===== config.mk =====
export PLATFORM = ihp-sg13g2
export DESIGN_NAME = direct_sound_fifo
export DESIGN_NICKNAME = d
export VERILOG_FILES = /design/src/rtl/dsound_pkg.sv /design/src/rtl/dsound_fifo_stage.sv /design/src/rtl/direct_sound_fifo.sv
export SDC_FILE = /design/constraint.sdc
export NUM_CORES = 1
export LEC_CHECK = 0
export ABC_AREA = 1
export BUFFER_PORTS_ARGS = -buffer_cell sg13g2_buf_2
export CAP_MARGIN = 20
export CORE_MARGIN = 25
export CORE_UTILIZATION = 30
export DETAILED_ROUTE_END_ITERATION = 6
export PLACE_DENSITY = 0.43
export SLEW_MARGIN = 15
export SYNTH_ARGS = -nofsm -noshare
export SYNTH_HDL_FRONTEND = slang
export SYNTH_HIERARCHICAL = 1
export SYNTH_SLANG_ARGS = --single-unit

===== constraint.sdc =====
create_clock -name clock -period 2.26 [get_ports clock]
set_clock_uncertainty 0.1 [all_clocks]
set_input_delay 0.226 -clock clock [delete_from_list [all_inputs] [get_ports clock]]
set_output_delay 0.226 -clock clock [all_outputs]
set_load 0.02 [all_outputs]

===== src/rtl/dsound_pkg.sv =====
// rtl/dsound_pkg.sv - shared types and constants for the Direct Sound FIFO producer side
package dsound_pkg;

  localparam int DSOUND_FIFO_DEPTH   = 8;
  localparam int DSOUND_REFILL_LEVEL = 4;

  typedef logic [3:0]  fifo_size_t;
  typedef logic [31:0] fifo_word_t;

  // Byte lanes of a sample word: L half = lanes 0..1, H half = lanes 2..3
  localparam int LANE_L_LO = 0;
  localparam int LANE_L_HI = 1;
  localparam int LANE_H_LO = 2;
  localparam int LANE_H_HI = 3;

  function automatic logic needs_refill(input fifo_size_t size);
    return size <= fifo_size_t'(DSOUND_REFILL_LEVEL);
  endfunction

endpackage


===== src/rtl/dsound_fifo_stage.sv =====
// rtl/dsound_fifo_stage.sv - byte-lane staging register that assembles bus writes into sample words
module dsound_fifo_stage
  import dsound_pkg::*;
(
  input  logic       clock,
  input  logic       reset_n,
  input  logic       clr,
  input  logic       wr_en,
  input  logic [3:0] wr_be,
  input  fifo_word_t wr_data,
  output logic       commit,
  output fifo_word_t word
);

  fifo_word_t staging;
  logic [3:0] lane_vld;
  logic [3:0] be_eff;

  assign be_eff = wr_en ? wr_be : 4'h0;
  // Writing the top lane closes the word, whatever lanes arrived before it
  assign commit = be_eff[LANE_H_HI];

  always_comb begin
    word = '0;
    for (int i = 0; i < 4; i++) begin
      if (be_eff[i])
        word[8*i +: 8] = wr_data[8*i +: 8];
      else if (lane_vld[i])
        word[8*i +: 8] = staging[8*i +: 8];
    end
  end

  always_ff @(posedge clock or negedge reset_n) begin
    if (!reset_n) begin
      staging  <= '0;
      lane_vld <= '0;
    end else if (clr || commit) begin
      staging  <= '0;
      lane_vld <= '0;
    end else if (wr_en) begin
      staging  <= word;
      lane_vld <= lane_vld | wr_be;
    end
  end

endmodule


===== src/rtl/direct_sound_fifo.sv =====
// rtl/direct_sound_fifo.sv - Direct Sound channel word FIFO with lane-merging producer side
// Optional sticky error flags: DSOUND_FIFO_STICKY_EN
module direct_sound_fifo
  import dsound_pkg::*;
#(
  parameter int DEPTH  = DSOUND_FIFO_DEPTH,
  parameter int DATA_W = 32
) (
  input  logic        clock,
  input  logic        reset_n,
  input  logic        wr_en,
  input  logic [3:0]  wr_be,
  input  logic [31:0] wr_data,
  input  logic        FIFO_re,
  input  logic        FIFO_clr,
  output logic [31:0] FIFO_value,
  output logic [3:0]  FIFO_size,
  output logic        full,
  output logic        overflow,
  output logic        underflow
`ifdef DSOUND_FIFO_STICKY_EN
  ,
  input  logic        status_clr,
  output logic        ovf_sticky,
  output logic        udf_sticky
`endif
);

  localparam int PW = $clog2(DEPTH);
  localparam int CW = PW + 1;

  logic [DATA_W-1:0] mem [DEPTH];
  logic [PW-1:0]     rd_ptr, wr_ptr;
  logic [CW-1:0]     count, count_nxt;

  logic       push, push_ok, pop_ok;
  logic       ovf_nxt, udf_nxt;
  fifo_word_t push_word;

  dsound_fifo_stage u_stage (
    .clock   (clock),
    .reset_n (reset_n),
    .clr     (FIFO_clr),
    .wr_en   (wr_en),
    .wr_be   (wr_be),
    .wr_data (wr_data),
    .commit  (push),
    .word    (push_word)
  );

  // A same-cycle pop frees the slot, so a full FIFO still accepts the push
  assign pop_ok  = FIFO_re && (count != '0);
  assign push_ok = push && ((count != CW'(DEPTH)) || pop_ok);
  assign ovf_nxt = push && !push_ok;
  assign udf_nxt = FIFO_re && (count == '0);

  always_comb begin
    count_nxt = count;
    case ({push_ok, pop_ok})
      2'b10:   count_nxt = count + CW'(1);
      2'b01:   count_nxt = count - CW'(1);
      default: count_nxt = count;
    endcase
  end

  always_ff @(posedge clock or negedge reset_n) begin
    if (!reset_n) begin
      rd_ptr    <= '0;
      wr_ptr    <= '0;
      count     <= '0;
      overflow  <= 1'b0;
      underflow <= 1'b0;
    end else if (FIFO_clr) begin
      rd_ptr    <= '0;
      wr_ptr    <= '0;
      count     <= '0;
      overflow  <= 1'b0;
      underflow <= 1'b0;
    end else begin
      if (push_ok) wr_ptr <= wr_ptr + PW'(1);
      if (pop_ok)  rd_ptr <= rd_ptr + PW'(1);
      count     <= count_nxt;
      overflow  <= ovf_nxt;
      underflow <= udf_nxt;
    end
  end

  always_ff @(posedge clock) begin
    if (!FIFO_clr && push_ok)
      mem[wr_ptr] <= push_word;
  end

  assign FIFO_value = (count != '0) ? mem[rd_ptr] : '0;
  assign FIFO_size  = fifo_size_t'(count);
  assign full       = (count == CW'(DEPTH));

`ifdef DSOUND_FIFO_STICKY_EN
  always_ff @(posedge clock or negedge reset_n) begin
    if (!reset_n) begin
      ovf_sticky <= 1'b0;
      udf_sticky <= 1'b0;
    end else if (FIFO_clr) begin
      ovf_sticky <= 1'b0;
      udf_sticky <= 1'b0;
    end else begin
      if (ovf_nxt)         ovf_sticky <= 1'b1;
      else if (status_clr) ovf_sticky <= 1'b0;
      if (udf_nxt)         udf_sticky <= 1'b1;
      else if (status_clr) udf_sticky <= 1'b0;
    end
  end
`endif

endmodule


==> Yosys cells after proc, flatten, opt, wreduce, memory -nomap -nowiden <==
Memories as Yosys holds them, arrays and structs flattened.
Cells that the tools add are included.
{ "classes": {"eq_ne": 4, "addsub": 4, "n_mux": 24, "n_bitwise": 1, "n_reduce_logical": 15} }
{ "op_table": {"columns": ["op", "n"], "rows": [
  ["32-bit two-way mux", 3],
  ["8-bit two-way mux", 8],
  ["4-bit two-way mux", 4],
  ["3-bit two-way mux", 4],
  ["4-bit one-hot mux with 2 select lines", 1],
  ["3-bit by 1-bit adder with 3-bit output (second input constant)", 2],
  ["2-bit nonzero test", 3],
  ["1-bit logical AND", 5],
  ["4-bit by 1-bit adder with 4-bit output (second input constant)", 1],
  ["4-bit == test (second input constant)", 1],
  ["4-bit zero test", 1],
  ["1-bit two-way mux", 4],
  ["4-bit inequality test (second input constant)", 1],
  ["4-bit bitwise OR", 1],
  ["4-bit nonzero test", 1],
  ["4-bit by 1-bit subtractor with 4-bit output (second input constant)", 1],
  ["3-bit nonzero test", 1],
  ["2-bit by 1-bit == test with 1-bit output (second input constant)", 1],
  ["2-bit == test (second input constant)", 1],
  ["1-bit zero test", 2],
  ["1-bit logical OR", 2]
]} }
{ "word_totals": {"in_bits": 41, "n_memories": 1, "output_inout_bits": 39, "elab_cells": 56, "ff_bits": 48, "mem_bits_rw": 256} }
{ "memory_table": {"columns": ["memory", "words", "width", "read_ports", "rd_clocked_by_memory_dff", "wr", "line", "text"], "rows": [
  ["mem", 8, 32, 1, 0, 1, "direct_sound_fifo.sv:32", "logic [DATA_W-1:0] mem [DEPTH];"]
]} }

==> Longest topological paths before layout <==
Gate-level depths: netlist (run 1).
{ "depth": {"depth_word": 7, "depth_mapped": 13, "ltp_nobuf": 11} }

==> Modules after synthesis <==
Netlist (run 1), hierarchy kept.
{ "modules_own_cells": {"columns": ["module", "cells_per_inst", "area_per_inst_um2", "n_inst", "seq_area_each_um2"], "rows": [
  ["direct_sound_fifo", 1384, 23210.3, 1, 13129.0],
  ["dsound_fifo_stage", 304, 3986.2, 1, 1763.6]
]} }

==> Worst setup path after synthesis (run 1) <==
No wires, ideal clock.
{ "synth_path": {"path_kind": "input port to flip-flop", "from": "input port wr_en", "to": "memory mem[7][24]", "t_arrival_ns": 1.041, "slack_ns": 0.991, "cell_stages": 9, "setup_ns": 0.128, "required_time_ns": 2.032, "cell_sequence": "buf_8 -> nand2_1 -> inv_1 -> nand2_2 -> nor3_2 -> nand3_1 -> buf_4 -> buf_8 -> o21ai_1"} }
{ "synth_between": {"elab_chain_cells": 5} }
{ "synth_rtl": {"columns": ["element", "line", "text"], "rows": [
  ["from (decl)", "direct_sound_fifo.sv:11", "input logic wr_en,"],
  ["4-bit two-way mux (*)", "dsound_fifo_stage.sv:19", "assign be_eff = wr_en ? wr_be : 4'h0;"],
  ["named net push", "direct_sound_fifo.sv:36", "logic push, push_ok, pop_ok;"],
  ["1-bit logical AND", "direct_sound_fifo.sv:53", "assign push_ok = push && ((count != CW'(DEPTH)) || pop_ok);"],
  ["1-bit logical AND", "direct_sound_fifo.sv:89", "if (!FIFO_clr && push_ok)"],
  ["1-bit two-way mux", "direct_sound_fifo.sv:89", null],
  ["1-bit two-way mux (not written as such)", "direct_sound_fifo.sv:90", "mem[wr_ptr] <= push_word;"],
  ["to (decl)", "direct_sound_fifo.sv:32", null]
]} }
The timed path passes the listed nets; every way through them passes the cells marked *.

==> Worst setup path in the final report (run 1) <==
{ "layout_path": {"from": "register rd_ptr[0]", "to": "output port FIFO_value[8]"} }
{ "layout_between": {"elab_chain_cells": 2} }
{ "layout_rtl": {"columns": ["element", "line", "text"], "rows": [
  ["from (decl)", "direct_sound_fifo.sv:33", "logic [PW-1:0] rd_ptr, wr_ptr;"],
  ["from (signal assigned)", "direct_sound_fifo.sv:81", "if (pop_ok) rd_ptr <= rd_ptr + PW'(1);"],
  ["memory 8 x 32 bit", null, null],
  ["32-bit two-way mux", "direct_sound_fifo.sv:93", "assign FIFO_value = (count != '0) ? mem[rd_ptr] : '0;"],
  ["to (decl)", "direct_sound_fifo.sv:16", "output logic [31:0] FIFO_value,"]
]} }
No other way between the ends.

==> impl_metrics.json, run 1 <==
{
  "dr.pass1.iters": 4,
  "drc": 0,
  "reg2regPathDepth": 8,
  "post_dp_cell_area_sq_mm": 0.0296,
  "dp_cells": 2096,
  "ys_seq_area_share_pct": 54.8,
  "clkLatencyLatePin_ns": 0.27,
  "fmax_ghz": 0.498,
  "syn_area_per_cell_sq_um": 16.1,
  "yosysWarnings": 4,
  "wirelength_um": 61900,
  "drv_slew": 0,
  "maxSlewHeadroom_pct": 83.2,
  "hold_class": "in -> reg",
  "die_w_um": 351,
  "final_cell_area_sq_mm": 0.0318,
  "ant_nets": 0,
  "clkTransAtPathRegs_ns": 0.03,
  "path_class": "reg -> out",
  "cts.path.max_buffers": 3,
  "vias": 12000,
  "fin_ws_ns": 0.251,
  "clock_sinks": 304,
  "synth_top_area_cell": "dfrbpq_1",
  "timing.rr.end": "mem[7][7]$_DFFE_PP_",
  "grtUsageTotal_pct": 6.60,
  "ios": 80,
  "drv_cap": 0,
  "min_period_ns": 2.01,
  "antenna_found_initial": 0,
  "fin_setup_tns_ns": 0,
  "cts_buffers": 47,
  "syn_to_final_growth_pct": 17.1,
  "pre_cts_slack_ns": 0.209,
  "gp_congestion": 0.487,
  "setup_viol": 0,
  "port_buffers": 79,
  "min_delay_path_depth": 2,
  "min_to": "underflow$_DFF_PN0_",
  "netlist_area_sq_mm": 0.0272,
  "hold_viol_final": 0,
  "p_per_area_mw_per_mm2": 468,
  "cts_repair_resize_count": 1,
  "finalCritPeriodShare_pct": 88.9,
  "grt_max_degree": 9,
  "start_util_pct": 30.3,
  "nets": 2186,
  "cp_max_fo": 7,
  "drt_iter0_drc": 453,
  "hold_buffers": 0,
  "grt_pass1_wl_um": 93000,
  "yosysTopAreaCellShare_pct": 54.8,
  "grt_pass1_vias": 12800,
  "drt-wirelength-per-cell_um": 28.9,
  "r2r_start": "FIFO_size[0]$_DFFE_PN0P_",
  "crit_arrival_ns": 1.68,
  "final_cells": 2145,
  "tap_cells": 0,
  "rsz0062_at_grt": "false",
  "h-tree-depth": 3,
  "synth_area_leaders": "dfrbpq_1 (55%), nand2_1 (9.9%), o21ai_1 (8.1%)",
  "syn_inst": 1688,
  "critPathCaptureType": "primary output",
  "rrSetupSlack_ns": 0.47,
  "core_sq_mm": 0.0897,
  "gr-total-overflow": 0,
  "row_count": 79,
  "start_kind": "flip-flop",
  "tightest_slew_ns": 0.422,
  "cts_setup_buffers": 0,
  "dp_hpwl_um": 46600,
  "cts_tree": "done",
  "status": "finished clean",
  "leakage_nw": 3740,
  "insertedDiodeCount": 0,
  "fanout_violations": 0,
  "via_per_inst": 5.60,
  "worstPathRequired_ns": 1.93,
  "ir_worst_vdd_mv": 6.50,
  "fp.dieH_um": 351,
  "die-area_sq_mm": 0.123,
  "hp-start": "FIFO_clr",
  "clockRootBuffer": "buf_16",
  "synth-seq-cells": 304,
  "drive_gt1_share_pct": 8.95,
  "power_mw": 14.9,
  "synth_cell_type_count": 32
}
[registers in the layout, summed over array words and instances, names as in the netlist]
register,cells
u_stage/staging,32
FIFO_size,4
wr_ptr,3
u_stage/lane_vld,4
rd_ptr,3
underflow,1
mem,256
overflow,1
[cells in the final DEF (no fill, tap or decap), types with 2 or more instances in the layout]
master / Yosys / final
a21oi_1: 65 / 65
a21oi_2: 2 / 2
a221oi_1: 2 / 2
a22oi_1: 36 / 36
and2_1: 25 / 25
and3_1: 32 / 32
buf_1: 45 / 161
buf_16: 1 / 49
buf_2: 5 / 107
buf_4: 42 / 4
dfrbpq_1: 304 / 304
inv_1: 90 / 87
inv_2: 5 / 8
nand2_1: 371 / 371
nand2_2: 9 / 9
nand2b_1: 126 / 126
nand3_1: 178 / 178
nor2_1: 51 / 50
nor2_2: 5 / 6
nor3_1: 13 / 13
nor3_2: 3 / 3
o21ai_1: 242 / 242
tiehi: 1 / 256
[how the worst max path moves through the flow]
stage	start	to	slack [ns]
floorplan	wr_en	mem[7][24]$_DFFE_PP_	0.99
global placement	wr_en	mem[6][10]$_DFFE_PP_	0.24
detailed placement	wr_en	mem[6][10]$_DFFE_PP_	0.21
CTS	rd_ptr[0]$_DFFE_PN0P_	FIFO_value[8]	0.02
global route	rd_ptr[2]$_DFFE_PN0P_	FIFO_value[10]	0.02
finish	rd_ptr[0]$_DFFE_PN0P_	FIFO_value[8]	0.25
[power breakdown]
group          switching [mW]  total [mW]  internal [mW]
Clock                    1.69        4.85           3.15
Combinational            1.40        2.20          0.795
Sequential              0.127        7.85           7.72
[logic make-up after synthesis]
| logic type | synth area share, % |
|---|---|
| other cells | 0.0267 |
| flops | 54.8 |
| simple gates | 25.1 |
| buf+inv | 8.16 |
| xor+xnor | 0.0534 |
| compound gates | 11.9 |
[critical path: stages, from the launching register on]
cell      delay, ns
dfrbpq_1       0.25
buf_2          0.15
buf_1          0.19
buf_2          0.18
buf_2          0.16
nand2b_1       0.07
nand3_1        0.05
nand3_1        0.11
and3_1         0.13
buf_2          0.11
[through the flow]
step / utilization, % / hold WS, ns
2_1_floorplan: - / 0.153
3_3_place_gp: 33.0 / 0.165
3_5_place_dp: 33.0 / 0.165
4_1_cts: 35.5 / 0.00153
5_1_grt: 35.5 / 0.00782
6_report: 35.5 / 0.0558
[area by class of cell]
class                      count  area [sq um]
fill                        5866         57900
sequential                   304         14900
multi-input combinational   1166         10100
clock buffer                  49          2220
timing repair buffer         273          2220
tie                          256          1860
inverter                      97           561
[metal layers]
layer	wire, um	global-route usage, %	up-vias
Metal5	0	0	-
Metal4	596	0	0
Metal1	-	-	6485
Metal2	29600	14.0	5449
Metal3	31700	12.5	76
[cell usage after synthesis]
cell      number
buf_8         27
nand2b_1     126
inv_2          5
a22oi_1       36
a21o_1         1
buf_1         45
nor4_1         1
nand4_1        1
nand3_1      178
buf_2          5
inv_4          1
nand2_1      371
xnor2_1        1
nor3_1        13
inv_8          1
o21ai_1      242
nor2b_2        1
buf_16         1
tiehi          1
a21oi_1       65
a21oi_2        2
nor2_1        51
nor2b_1        1
dfrbpq_1     304
and2_1        25
nor3_2         3
inv_1         90
nand2_2        9
nor2_2         5
and3_1        32
buf_4         42
a221oi_1       2
Note: power is estimated with default switching activity, not from simulation.
==> run 2, diff against run 1 <==
--- a/config.mk
+++ b/config.mk
@@ -12,6 +12,7 @@
 export CORE_UTILIZATION = 30
 export DETAILED_ROUTE_END_ITERATION = 6
 export PLACE_DENSITY = 0.43
+export RECOVER_POWER = 100
 export SLEW_MARGIN = 15
 export SYNTH_ARGS = -nofsm -noshare
 export SYNTH_HDL_FRONTEND = slang
==> run 2 against run 1 <==
Sequential share of layout area grew 0.20 points; total power shrank 0.35%; design area shrank 0.43%; via count is essentially flat; cell count is the same; non-clock buffer count is the same.
==> impl_metrics.json, run 2 (same netlist as run 1, synthesis figures left out) <==
{
  "status": "finished clean",
  "insertedDiodeCount": 0,
  "cts_buffers": 47,
  "clock_sinks": 304,
  "clkTransAtPathRegs_ns": 0.03,
  "drt_iter0_drc": 439,
  "p_per_area_mw_per_mm2": 468,
  "dp_cells": 2096,
  "drv_cap": 0,
  "top_register": "mem",
  "fin_setup_tns_ns": 0,
  "vias": 12000,
  "critPathLaunch": "rd_ptr[2]$_DFFE_PN0P_",
  "cp_max_fo": 8,
  "gp_congestion": 0.487,
  "maxSlewHeadroom_pct": 69.1,
  "gr-total-overflow": 0,
  "final_cells": 2145,
  "setup_viol": 0,
  "largest_register_ffs": 256,
  "drc": 0,
  "drt-wirelength-per-cell_um": 28.8,
  "worstPathCellList": "buf_1 > buf_1 > buf_1 > a21oi_1 > nand3_1 > and3_1 > buf_2",
  "drive_gt1_share_pct": 6.43,
  "worstPathRequired_ns": 1.93,
  "wirelength_um": 61900,
  "cts_tree": "done",
  "path_class": "reg -> out",
  "port_buffers": 79,
  "grt_max_degree": 9,
  "final_common_cell": "nand2_1",
  "reg.largest.list": "mem (256), u_stage/staging (32)",
  "clockRootBuffer": "buf_16",
  "ir_worst_vdd_mv": 6.58,
  "finalCritPeriodShare_pct": 88.9,
  "ios": 80,
  "rsz0062_at_grt": "false",
  "row_count": 79,
  "grtUsageTotal_pct": 6.60,
  "tightest_slew_ns": 0.776,
  "hp-start": "FIFO_clr",
  "tap_cells": 0,
  "antenna_found_initial": 0,
  "fmax_ghz": 0.498,
  "crit_family": "buffers and inverters",
  "hold_class": "in -> reg",
  "nets": 2186,
  "drv_slew": 0,
  "min_period_ns": 2.01,
  "die-area_sq_mm": 0.123,
  "start_util_pct": 30.3,
  "critPathMostFrequentCell": "buf_1",
  "path_buf_inv": 4,
  "cpMaxStageDelayCell": "dfrbpq_1",
  "clkLatencyLatePin_ns": 0.27,
  "via_per_inst": 5.60,
  "slowest_delay_ns": 0.34,
  "dr.pass1.iters": 4,
  "h-tree-depth": 3,
  "critPathCaptureType": "primary output",
  "grt_pass1_wl_um": 93000,
  "cts.path.max_buffers": 3,
  "fp.dieH_um": 351,
  "leakage_nw": 3750,
  "cts_setup_buffers": 0,
  "syn_to_final_growth_pct": 16.6,
  "ant_nets": 0,
  "crit_arrival_ns": 1.68,
  "die_w_um": 351,
  "fanout_violations": 0,
  "dp_hpwl_um": 46600,
  "grt_pass1_vias": 12800,
  "core_sq_mm": 0.0897,
  "r2r_start": "FIFO_size[0]$_DFFE_PN0P_",
  "hold_viol_final": 0,
  "mostFrequentLayoutCells": "nand2_1 (373), dfrbpq_1 (304), tiehi (256)",
  "start_kind": "flip-flop"
}
-- run 2: power by group --
part	total (mW)	internal [mW]	switching, mW
logic	2.15	0.749	1.40
registers	7.84	7.72	0.125
clock network	4.85	3.15	1.69
total	14.8	11.6	3.22
-- run 2: through the flow --
step	hold slack (ns)	worst slack (ns)	total power, mW	util [%]	area (sq um)
finish	0.0525	0.251	14.8	35.3	31700
global route	0.00232	0.0147	15.5	35.3	31700
CTS	0.00153	0.0164	15.0	35.5	31800
detailed placement	0.165	0.209	10.2	33.0	29600
global placement	0.165	0.245	10.2	33.0	29600
floorplan	0.153	0.991	9.27	-	29000
-- run 2: what timing repair did --
item                       in CTS  in global routing
setup endpoints to repair       1                 14
gates cloned                    0                  0
gates resized for setup         1                  9
hold buffers                    0                  0
-- run 2: final cells by class --
class                      instances  area, sq um
inverter                          97          552
clock buffer                      49         2220
multi-input combinational       1166        10100
timing repair buffer             273         2120
sequential                       304        14900
fill                            5877        58000
tie                              256         1860
-- run 2: metal layers --
layer,up-vias,wire (um),track usage [%]
Metal2,5458,29500,14.0
Metal1,6491,-,-
Metal5,-,0,0
Metal4,0,590,0
Metal3,69,31800,12.5
-- run 2: path summary, 6_finish.rpt --
path	cells past startpoint	end	slack [ns]
min in group asynchronous	1	FIFO_size[1]$_DFFE_PN0P_	0.17
hold reg to reg	2	u_stage/staging[26]$_DFFE_PN0P_	0.17
setup / recovery	7	FIFO_value[10]	0.25
hold / removal	2	underflow$_DFF_PN0_	0.05
max in group asynchronous	3	u_stage/staging[15]$_DFFE_PN0P_	1.33
setup reg to reg	10	mem[6][10]$_DFFE_PP_	0.26
==> run 3, diff against run 2 <==
--- a/config.mk
+++ b/config.mk
@@ -8,10 +8,9 @@
 export ABC_AREA = 1
 export BUFFER_PORTS_ARGS = -buffer_cell sg13g2_buf_2
 export CAP_MARGIN = 20
-export CORE_MARGIN = 25
-export CORE_UTILIZATION = 30
+export CORE_UTILIZATION = 65
 export DETAILED_ROUTE_END_ITERATION = 6
-export PLACE_DENSITY = 0.43
+export PLACE_DENSITY = 0.84
 export RECOVER_POWER = 100
 export SLEW_MARGIN = 15
 export SYNTH_ARGS = -nofsm -noshare
==> run 3 against run 2 <==
Sequential cell count unchanged; sequential share of layout area increased by 0.48 points; design area decreased by 1.0%; clock power decreased by 9.9%; non-clock buffer count decreased by 7; critical path type unchanged; highest routed layer is now Metal5.
==> impl_metrics.json, run 3 (same netlist as run 1, synthesis figures left out) <==
{
  "drive_gt1_share_pct": 5.19,
  "regArea_sq_mm": 0.0149,
  "status": "finished clean",
  "rrSetupSlack_ns": 0.23,
  "fanout_violations": 0,
  "start_util_pct": 66.5,
  "final_util_pct": 76.8,
  "clockRootBuffer": "buf_8",
  "metal4_length_um": 2550,
  "port_buffers": 79,
  "top_register": "mem",
  "maxSlewHeadroom_pct": 84.7,
  "clkLatencyLatePin_ns": 0.31,
  "rsz0062_at_grt": "false",
  "dr_wl_metal3_um": 24400,
  "row_count": 53,
  "worstPathCellList": "buf_1 > inv_1 > buf_2 > buf_1 > nand2b_1 > nand3_1 > nand3_1 > and3_1 > buf_2",
  "leakage_nw": 778,
  "fmax_ghz": 0.476,
  "drt-wirelength-per-cell_um": 25.4,
  "crit_arrival_ns": 1.77,
  "vias": 12800,
  "ant_nets": 0,
  "largest_register_ffs": 256,
  "via_per_inst": 5.98,
  "hold_buffers": 0,
  "path_class": "reg -> out",
  "ir_worst_vdd_mv": 30.7,
  "worstPathRequired_ns": 1.93,
  "cpMaxStageDelayCell": "dfrbpq_1",
  "hold_class": "in -> reg",
  "tightest_slew_ns": 0.383,
  "dp_cells": 2089,
  "critPathCaptureType": "primary output",
  "gr-total-overflow": 0,
  "grtUsageTotal_pct": 12.4,
  "fp.dieH_um": 240,
  "drv_cap": 0,
  "p_per_area_mw_per_mm2": 455,
  "fin_setup_tns_ns": 0,
  "min_period_ns": 2.10,
  "clock_sinks": 304,
  "cp_max_fo": 8,
  "grt_pass1_vias": 12600,
  "multi_input_area_sq_mm": 0.0100,
  "die-area_sq_mm": 0.0574,
  "dr.pass1.iters": 4,
  "clkTransAtPathRegs_ns": 0.03,
  "drv_slew": 0,
  "dp_hpwl_um": 41100,
  "start_kind": "flip-flop",
  "fillerInstances": 1752,
  "ios": 80,
  "final_common_cell": "nand2_1",
  "final_cells": 2138,
  "wl_metal2_um": 27400,
  "cts_buffers": 47,
  "finalCritPeriodShare_pct": 92.9,
  "drc": 0,
  "grt_max_degree": 9,
  "setup_viol": 0,
  "core_sq_mm": 0.0409,
  "hold_viol_final": 0,
  "cts_tree": "done",
  "insertedDiodeCount": 0,
  "mostFrequentLayoutCells": "nand2_1 (376), dfrbpq_1 (304), tiehi (256)",
  "tap_cells": 0,
  "fin_hold_ws_ns": 0.0228,
  "grt_pass1_wl_um": 85200,
  "die_w_um": 240,
  "antenna_found_initial": 0,
  "reg.largest.list": "mem (256), u_stage/staging (32)",
  "wirelength_um": 54400,
  "gp_congestion": 0.520,
  "cts.path.max_buffers": 3,
  "slowest_delay_ns": 0.25,
  "nets": 2179,
  "drt_iter0_drc": 856,
  "syn_to_final_growth_pct": 15.4,
  "h-tree-depth": 3
}
run 3: report_power, final:
part / switching (mW) / internal [mW]
clock: 1.52 / 2.85
combinational: 1.34 / 0.718
sequential: 0.127 / 7.72
total: 2.98 / 11.3
run 3: final timing paths:
check                                                 from                              end  cells past startpoint
min                                                FIFO_re              underflow$_DFF_PN0_                      3
max in group asynchronous                          reset_n  u_stage/staging[11]$_DFFE_PN0P_                      3
max reg2reg                       FIFO_size[0]$_DFFE_PN0P_             mem[3][17]$_DFFE_PP_                      8
min in group asynchronous                          reset_n  u_stage/staging[31]$_DFFE_PN0P_                      1
min reg2reg                u_stage/staging[28]$_DFFE_PN0P_  u_stage/staging[28]$_DFFE_PN0P_                      2
max                                  rd_ptr[0]$_DFFE_PN0P_                    FIFO_value[1]                      9
run 3: cell type report:
cell class	count	share of cell area, %
clock buffer	49	6.46
inverter	97	1.74
multi-input combinational	1166	31.9
sequential	304	47.5
tie	256	5.92
timing repair buffer	266	6.48
run 3: layer usage:
metal   share of wire [%]  GRT usage, %  vias to the layer above
Metal2                 50          30.7                     5863
Metal5               0.14             0                        -
Metal4                4.7         0.236                       10
Metal1                  -             -                     6456
Metal3                 45          20.0                      451
run 3: worst max-delay path, delay by kind of cell (launching register included):
kind / cells / cell delay, ns
flip-flops: 1 / 0.25
buffers and inverters: 5 / 0.82
AND/OR/NAND/NOR: 4 / 0.39
run 3: timing repair:
action | in CTS | in global routing
endpoints found under the setup margin | 0 | 1
hold endpoints to repair | 0 | 0
setup buffers | 0 | 0
gates resized for setup | 0 | 1
run 3: per-stage QoR:
step / setup slack (ns) / area, sq um / total power, mW
2_1_floorplan: 0.991 / 29000 / 9.27
3_3_place_gp: 0.476 / 29500 / 9.92
3_5_place_dp: 0.371 / 29500 / 9.99
4_1_cts: 0.148 / 31500 / 14.3
5_1_grt: 0.00856 / 31400 / 14.7
6_report: 0.161 / 31400 / 14.3
